`config.mk`:
```
export PLATFORM = asap7
export DESIGN_NAME = packet_receiver
export DESIGN_NICKNAME = d
export VERILOG_FILES = /design/src/rtl/packet_receiver.sv
export SDC_FILE = /design/constraint.sdc
export NUM_CORES = 2
export LEC_CHECK = 0
export BUFFER_PORTS_ARGS = -buffer_cell BUFx2_ASAP7_75t_R
export CAP_MARGIN = 0
export CORE_ASPECT_RATIO = 1.75
export CORE_MARGIN = 1.5
export CORE_UTILIZATION = 35
export CORNER = TC
export CTS_CLUSTER_DIAMETER = 25
export DETAILED_ROUTE_END_ITERATION = 12
export PLACE_DENSITY = 0.59
export SLEW_MARGIN = 20
export SYNTH_ARGS = -nofsm -noshare
export SYNTH_HDL_FRONTEND = slang
export SYNTH_SLANG_ARGS = --single-unit
```
`constraint.sdc`:
```
# times in ps, capacitances in fF
create_clock -name clk -period 4260 [get_ports clk]
set_input_delay 213 -clock clk [delete_from_list [all_inputs] [get_ports clk]]
set_output_delay 213 -clock clk [all_outputs]
set_load 5 [all_outputs]
```
`src/rtl/packet_receiver.sv`:
```
// Receive end of the lasernet packet link: collects a 9-word packet, validates
// the folded checksum and writes in-window payloads into a reassembly buffer.
module packet_receiver #(
  parameter int unsigned NSLOTS  = 5,
  parameter int unsigned TIMEOUT = 1024
) (
  input  logic                    clk,
  input  logic                    reset,
  input  logic [31:0]             ISN,
  input  logic [31:0]             word_in,
  input  logic                    word_valid,
  output logic                    word_ready,
  input  logic                    msg_clear,
  output logic                    pkt_valid,
  output logic [31:0]             pkt_seq,
  output logic [31:0]             pkt_ack,
  output logic [8:0]              pkt_flags,
  output logic [15:0]             pkt_window,
  output logic [127:0]            pkt_data,
  output logic                    checksum_ok,
  output logic                    pkt_abort,
  output logic [128*NSLOTS-1:0]   message,
  output logic [NSLOTS-1:0]       slot_written
);

  localparam int unsigned IDLE_W = $clog2(TIMEOUT + 1);

  typedef enum logic [1:0] {IDLE, RECV, CHECK} state_t;

  state_t              state_q, state_d;
  logic [31:0]         words_q [9];
  logic [3:0]          cnt_q;
  logic [31:0]         sum_q;
  logic [IDLE_W-1:0]   idle_q;
  logic                accept;
  logic                timeout_hit;
  logic [31:0]         halves;
  logic [15:0]         fold;
  logic [15:0]         calc;
  logic                csum_ok;
  logic [31:0]         slot_idx;
  logic                wr_en;

  logic                pkt_valid_q, checksum_ok_q, pkt_abort_q;
  logic [31:0]         pkt_seq_q, pkt_ack_q;
  logic [8:0]          pkt_flags_q;
  logic [15:0]         pkt_window_q;
  logic [127:0]        pkt_data_q;
  logic [128*NSLOTS-1:0] message_q;
  logic [NSLOTS-1:0]   slot_written_q;

  always_ff @(posedge clk or posedge reset) begin
    if (reset) state_q <= IDLE;
    else       state_q <= state_d;
  end

  always_comb begin
    state_d     = state_q;
    timeout_hit = 1'b0;
    case (state_q)
      IDLE:  if (accept) state_d = RECV;
      RECV: begin
        if (accept && cnt_q == 4'd8) begin
          state_d = CHECK;
        end else if (!accept && idle_q == IDLE_W'(TIMEOUT - 1)) begin
          state_d     = IDLE;
          timeout_hit = 1'b1;
        end
      end
      CHECK: state_d = IDLE;
      default: state_d = IDLE;
    endcase
  end

  always_comb begin
    word_ready = (state_q != CHECK);
    accept     = word_valid && word_ready;
    halves     = {16'b0, word_in[31:16]} + {16'b0, word_in[15:0]};
    // End-around carry: a wrapped fold means one more carry is still owed.
    fold       = sum_q[31:16] + sum_q[15:0];
    calc       = (fold < sum_q[15:0]) ? ~(fold + 16'd1) : ~fold;
    csum_ok    = (calc == words_q[4][31:16]) && (words_q[4][15:0] == 16'h0000) &&
                 (words_q[3][31:25] == 7'h00);
    slot_idx   = words_q[1] - ISN - 32'd1;
    wr_en      = (state_q == CHECK) && csum_ok && (slot_idx < NSLOTS);
  end

  always_ff @(posedge clk or posedge reset) begin
    if (reset) begin
      for (int unsigned i = 0; i < 9; i++) words_q[i] <= '0;
      cnt_q          <= '0;
      sum_q          <= '0;
      idle_q         <= '0;
      pkt_valid_q    <= 1'b0;
      pkt_abort_q    <= 1'b0;
      checksum_ok_q  <= 1'b0;
      pkt_seq_q      <= '0;
      pkt_ack_q      <= '0;
      pkt_flags_q    <= '0;
      pkt_window_q   <= '0;
      pkt_data_q     <= '0;
      message_q      <= '0;
      slot_written_q <= '0;
    end else begin
      pkt_valid_q <= 1'b0;
      pkt_abort_q <= timeout_hit;
      if (accept) words_q[cnt_q] <= word_in;
      case (state_q)
        IDLE: begin
          idle_q <= '0;
          if (accept) begin
            cnt_q <= 4'd1;
            sum_q <= halves;
          end
        end
        RECV: begin
          if (accept) begin
            cnt_q  <= cnt_q + 4'd1;
            idle_q <= '0;
            if (cnt_q != 4'd4) sum_q <= sum_q + halves;
          end else if (timeout_hit) begin
            cnt_q  <= '0;
            idle_q <= '0;
          end else begin
            idle_q <= idle_q + 1'b1;
          end
        end
        CHECK: begin
          cnt_q         <= '0;
          idle_q        <= '0;
          pkt_valid_q   <= 1'b1;
          checksum_ok_q <= csum_ok;
          pkt_seq_q     <= words_q[1];
          pkt_ack_q     <= words_q[2];
          pkt_flags_q   <= words_q[3][24:16];
          pkt_window_q  <= words_q[3][15:0];
          pkt_data_q    <= {words_q[5], words_q[6], words_q[7], words_q[8]};
        end
        default: cnt_q <= '0;
      endcase
      if (msg_clear) begin
        message_q      <= '0;
        slot_written_q <= '0;
      end else if (wr_en) begin
        for (int unsigned i = 0; i < NSLOTS; i++) begin
          if (slot_idx == i) begin
            message_q[128*i +: 128] <= {words_q[5], words_q[6], words_q[7], words_q[8]};
            slot_written_q[i]       <= 1'b1;
          end
        end
      end
    end
  end

  assign pkt_valid    = pkt_valid_q;
  assign pkt_abort    = pkt_abort_q;
  assign checksum_ok  = checksum_ok_q;
  assign pkt_seq      = pkt_seq_q;
  assign pkt_ack      = pkt_ack_q;
  assign pkt_flags    = pkt_flags_q;
  assign pkt_window   = pkt_window_q;
  assign pkt_data     = pkt_data_q;
  assign message      = message_q;
  assign slot_written = slot_written_q;

endmodule
```
======== Yosys cells after proc, flatten, opt, wreduce, memory -nomap -nowiden ========
Cells that the tools add are included.
storage, ports and cells
  memory bits (read-only) ................. 0
  register bits after elaboration ......... 1202
  memories ................................ 0
  bits of input ports ..................... 68
  RAM bits ................................ 0
  output and inout bits ................... 866
  bits in latches ......................... 0
  logic and storage cells ................. 129
cells by class
  magnitude comparators ................... 4
  $mul .................................... 0
  reductions and logical operators ........ 30
  equal/unequal tests ..................... 16
  bitwise logic cells ..................... 3
  mux-type cells .......................... 37
  add/subtract/negate cells ............... 8
  divide/modulo/power cells ............... 0
  shifts and indexed selects .............. 0
operator list
  kind                     number
  $mux W640                2
  $mux W128                5
  $bwmux W288              1
  $demux W32 S4            1
  $mux W32                 4
  $eq A32 B2 Y1 const B    2
  $pmux W32 S2             1
  $add A32 B17 Y32         1
  $eq A32 B1 Y1 const B    1
  $eq A32 B3 Y1 const B    1
  $logic_not A32 Y1        1
  $lt A32 B3 Y1 const B    1
  $not A16 Y16             2
  $sub A32 B1 Y32 const B  1
  $sub A32 B32 Y32         1
  $mux W11                 2
  $pmux W11 S2             1
  $add A16 B16 Y17         1
  $add A16 B1 Y16 const B  1
  $add A16 B16 Y16         1
  $eq A16 B16 Y1           1
  $logic_not A16 Y1        1
  $lt A16 B16 Y1           1
  $mux W16                 1
  26 further kinds         63

======== Logic depth before layout (Yosys ltp) ========
  depth after elaboration ................. 11
  gate-level depth with buffers ........... 21

======== Worst setup path after synthesis ========
Ideal clock, no wire load.
  path kind ............................... input to register
  start ................................... in word_in[16]
  end ..................................... reg sum_q[16]
  library setup time ...................... 8.1 ps
  arrival ................................. 933.0 ps
  data required time ...................... 4251.9 ps
  stages on the path ...................... 20
  buffers on the path ..................... 1
  path slack .............................. 3318.9 ps
  cells stage by stage .................... BUFx2 -> AND2x2 -> FAx1 -> FAx1 -> FAx1 -> FAx1 -> INVx1 -> OR3x1 -> NAND2x1 -> OA33x2 -> OA211x2 -> OR5x1 -> OA211x2 -> OA31x2 -> OA211x2 -> OR4x1 -> MAJx2 -> MAJx2 -> OR5x1 -> AND4x1
on the way
  longest elaborated chain between the ends .. 5
  elaborated cells between the ends (all ways) .. 6
  classes of those cells .................. 2 x add/sub; 4 x mux
ends and longest elaborated chain
  what                  RTL line  RTL
  from (decl)           10        input logic [31:0] word_in,
  $add A16 B16 Y17 (*)  78        halves = {16'b0, word_in[31:16]} + {16'b0, word_in[15:0]};
  $add A32 B17 Y32      120       if (cnt_q != 4'd4) sum_q <= sum_q + halves;
  $mux W32              120
  $mux W32              117       if (accept) begin
  $pmux W32 S2 (*)      108       case (state_q)
  to (signal assigned)  113       sum_q <= halves;
  to (signal assigned)  120
  to (decl)             33        logic [31:0] sum_q;
Every way passes the cells marked *; elsewhere a longest branch is shown, timed or not. The select of a mux whose other input is x is not followed.
A chain may end at the register's enable or synchronous reset.

======== Worst setup path after layout ========
  start ................................... reg sum_q[16]
  end ..................................... reg message_q[591] (netlist: message[591])
on the way
  longest elaborated chain between the ends .. 11
  elaborated cells between the ends (all ways) .. 13
  classes of those cells .................. 2 x add/sub; 1 x order compare; 1 x eq/ne; 1 x mux; 2 x bitwise; 6 x reduce/logical
ends and longest elaborated chain
  what                                     RTL line  RTL
  $add A16 B16 Y16 (*)                     80        fold = sum_q[31:16] + sum_q[15:0];
  $add A16 B1 Y16                          81        calc = (fold < sum_q[15:0]) ? ~(fold + 16'd1) : ~fold;
  $not A16 Y16                             81
  $mux W16 (*)                             81
  $eq A16 B16 Y1 (*)                       82        csum_ok = (calc == words_q[4][31:16]) && (words_q[4][15:0] == 16'h0000) &&
  $logic_and A1 B1 Y1 (*) (2 in series)    82
  $logic_and A1 B1 Y1 (*) (2 in series)    85        wr_en = (state_q == CHECK) && csum_ok && (slot_idx < NSLOTS);
  $reduce_bool A2 Y1 (no source line) (*)  --
  $reduce_and A2 Y1 (no source line) (*)   --
  to (signal, indexed assignment)          147       message_q[128*i +: 128] <= {words_q[5], words_q[6], words_q[7], words_q[8]};
  to (decl)                                49        logic [128*NSLOTS-1:0] message_q;
Every way passes the cells marked *; elsewhere a longest branch is shown, timed or not.

==> impl_metrics.py <==
metrics = {
    "synthesis": {
        "ys_ff_latch": 1170,
        "syn-instance-count": 5207,
        "ys_types": 51,
        "async_flop_share_pct": 100,
        "synth_simple_gate_area_share_pct": 11.0,
        "syn_area_sq_um": 834,
        "ys_seq_area_share_pct": 53.2,
        "yosys_most_used_dff": "DFFASRHQNx1",
        "synth_compound_area_share_pct": 21.1,
        "synth_xor_area_share_pct": 2.87,
        "synth_comb_area_leader": "compound AO/OA/AOI/OAI gates",
        "ys.warnings.count": 1,
        "avgSynthCellArea_sq_um": 0.160,
        "synthAdderAreaFrac_pct": 0.996,
    },
    "setup_path": {
        "crit_fanout": 46,
        "reg2reg_from": "sum_q[16]",
        "r2r_slack_ps": 3116,
        "end_kind": "flip-flop",
        "r2r_end": "message[591]",
        "required_ps": 4332,
        "arrival_ps": 1216,
        "crit_type": "reg2reg",
        "start_kind": "flip-flop",
        "rr_worst_depth": 19,
    },
    "clock_network": {
        "cts_resized": 0,
        "postCtsSetupBuffers": 0,
        "cts_tree": "done",
        "cts-root-buf": "BUFx16f",
        "h-tree-depth": 2,
        "clk-insertion-delay-late_ps": 105,
        "clockBufferDepth": 3,
        "cts_sinks": 1170,
        "ctsHoldBuffers": 0,
        "clk_pin_slew_worst_paths_ps": 25,
        "numCtsBuffers": 58,
    },
    "timing": {
        "hold_violations": 0,
        "max_freq_mhz": 874,
        "finalSetupViolations": 0,
        "fin_crit_sh_pct": 26.9,
        "worst_slew_pin_slew_ps": 303,
        "hold_ws_ps": 56.3,
        "grt_setup_unrepaired": "no",
        "fin_skew_ps": 17.4,
        "setup-tns-final_ps": 0,
        "period_needed_ps": 1144,
        "setup_slack_ps": 3116,
        "drv_slew": 0,
        "slew_headroom_pct": 5.38,
    },
    "hold_path": {
        "min_from": "message[257]",
        "min_path_type": "reg2reg",
        "whs_path_depth": 1,
        "hold_end": "message[257]",
    },
    "floorplan": {
        "pin_count": 934,
        "initial_utilization_pct": 35.2,
        "die_x_microns": 39.9,
        "die-area_sq_mm": 0.00270,
        "die_y_microns": 67.6,
        "core_sq_mm": 0.00237,
        "placementRows": 238,
    },
    "finish": {
        "nets": 7066,
        "mostFrequentLayoutCells": "DFFASRHQNx1 (1170), TIEHIx1 (1170), INVx1 (954)",
        "utilization_pct": 40.8,
        "final_area_sq_um": 966,
        "final_cells": 7636,
        "area_growth_pct": 15.8,
        "insertedDiodeCount": 0,
        "drive_gt1_share_pct": 30.6,
    },
    "outcome": {
        "run_status": "complete, no violations",
    },
    "drt": {
        "ant_nets": 0,
        "wl_per_cell_microns": 3.42,
        "wl_mm": 26.1,
        "drt_iter0_markers": 1467,
        "route.detailed.drc": 0,
        "dr.pass1.iters": 4,
        "vias": 57800,
        "via_per_inst": 7.57,
    },
    "power": {
        "p_leak_nw": 691,
        "p_per_area_mw_per_mm2": 989,
        "ir_worst_vdd_mv": 0.519,
        "power_uw": 955,
    },
    "placement": {
        "post-place-ws_ps": 3134,
        "dp_hpwl_mm": 19.1,
        "postPlaceCellArea_sq_um": 930,
        "io_buffers": 933,
        "dp.cells": 7520,
        "place_congestion": 0.577,
    },
    "global_routing": {
        "grt_pass1_vias": 49800,
        "grt_use_total_pct": 11.1,
        "grt_max_degree": 137,
        "overflow": 0,
        "grt_pass1_wl_mm": 36.2,
    },
    "job": {
        "cap_violations": 0,
    },
}
worst max-delay path by stage:
| stage | startpoint | to | slack, ps | depth (start not counted) |
|---|---|---|---|---|
| CTS | sum_q[16] | message[605] | 3220 | 19 |
| floorplan | reset | checksum_ok | 756 | 1 |
| finish | sum_q[16] | message[591] | 3116 | 19 |
| global placement | ISN[0] | message[603] | 3132 | 20 |
| global route | sum_q[16] | message[593] | 3122 | 19 |
| detailed placement | ISN[0] | message[613] | 3134 | 20 |
worst max-delay path, cell delays in order (launching register included):
cell         delay, ps
DFFASRHQNx1         93
OA22x2              43
OR2x2               24
INVx1               12
FAx1               103
NOR3x1              28
INVx1               21
NOR2x2              16
AND4x2              48
AND5x2              48
AND4x1              34
XNOR2x2             36
OR4x1               39
NOR2x1              22
AND5x2              68
NAND2x2             66
BUFx6f              53
BUFx6f              58
BUFx3               82
OAI22x1             43
kinds of logic (layout without fill, tap and decap cells):
group | after synthesis | in the layout
other | 1 | 1170
XOR/XNOR | 149 | 149
flip-flops | 1170 | 1170
buffers and inverters | 1408 | 2072
AND/OR/NAND/NOR | 1015 | 1015
AO/OA/AOI/OAI | 1404 | 1404
adder cells (fa/ha/maj) | 60 | 60
synth_stat cells (all sizes together) (6+ instances only):
master / count / share of area (%)
BUF: 453 / 5.8
OA211: 33 / 0.46
OA22: 6 / 0.10
AO221: 6 / 0.10
AO32: 8 / 0.11
AOI211: 10 / 0.21
OAI21: 25 / 0.35
AO22: 12 / 0.19
NOR3: 9 / 0.17
OR5: 11 / 0.15
OA21: 519 / 6.4
NAND3: 7 / 0.13
AND3: 59 / 0.62
XOR2: 65 / 1.2
AND5: 11 / 0.20
DFFASRHQN: 1170 / 53
XNOR2: 84 / 1.6
INV: 955 / 5.0
OR2: 190 / 2.0
AO21: 80 / 0.85
OAI22: 645 / 11
AND4: 20 / 0.25
AOI21: 30 / 0.42
OR3: 45 / 0.47
OA31: 7 / 0.18
FA: 6 / 0.15
NAND2: 548 / 5.8
NOR2: 38 / 0.41
MAJ: 54 / 0.85
OR4: 21 / 0.26
AND2: 56 / 0.59
AOI22: 11 / 0.19
power by group:
part	total (mW)	internal (mW)	switching, mW
registers	0.328	0.279	0.0495
clock network	0.274	0.154	0.120
logic	0.353	0.167	0.186
state kept, by name (all words and copies together) (netlist names):
signal / count
message: 640
words_q: 256
pkt_data: 128
pkt_ack: 32
pkt_seq: 32
sum_q: 32
pkt_window: 16
idle_q: 11
pkt_flags: 9
slot_written: 5
cnt_q: 4
state_q: 2
checksum_ok: 1
pkt_abort: 1
pkt_valid: 1
layer usage:
layer | share of wire (%) | global-route usage (%) | wire length [microns] | vias up
M4 | 11 | 3.50 | 2900 | 564
M2 | 36 | 25.3 | 9260 | 34000
M5 | 2.9 | 1.89 | 746 | 4
M6 | 0 | 0 | 0 | 0
M3 | 51 | 23.7 | 13200 | 4070
M7 | 0 | 0 | 0 | -
M1 | - | - | - | 19100
final cells by class:
cell class | instances | area (sq um)
tie cells | 1170 | 51.2
flip-flops and latches | 1170 | 444
repair buffers | 1009 | 78.5
clock inverters | 26 | 4.93
fillers | 11600 | 1400
well taps | 596 | 17.4
inverters | 955 | 41.8
clock buffers | 82 | 28.7
multi-input cells | 2628 | 300
(Power assumes the default switching activity.)
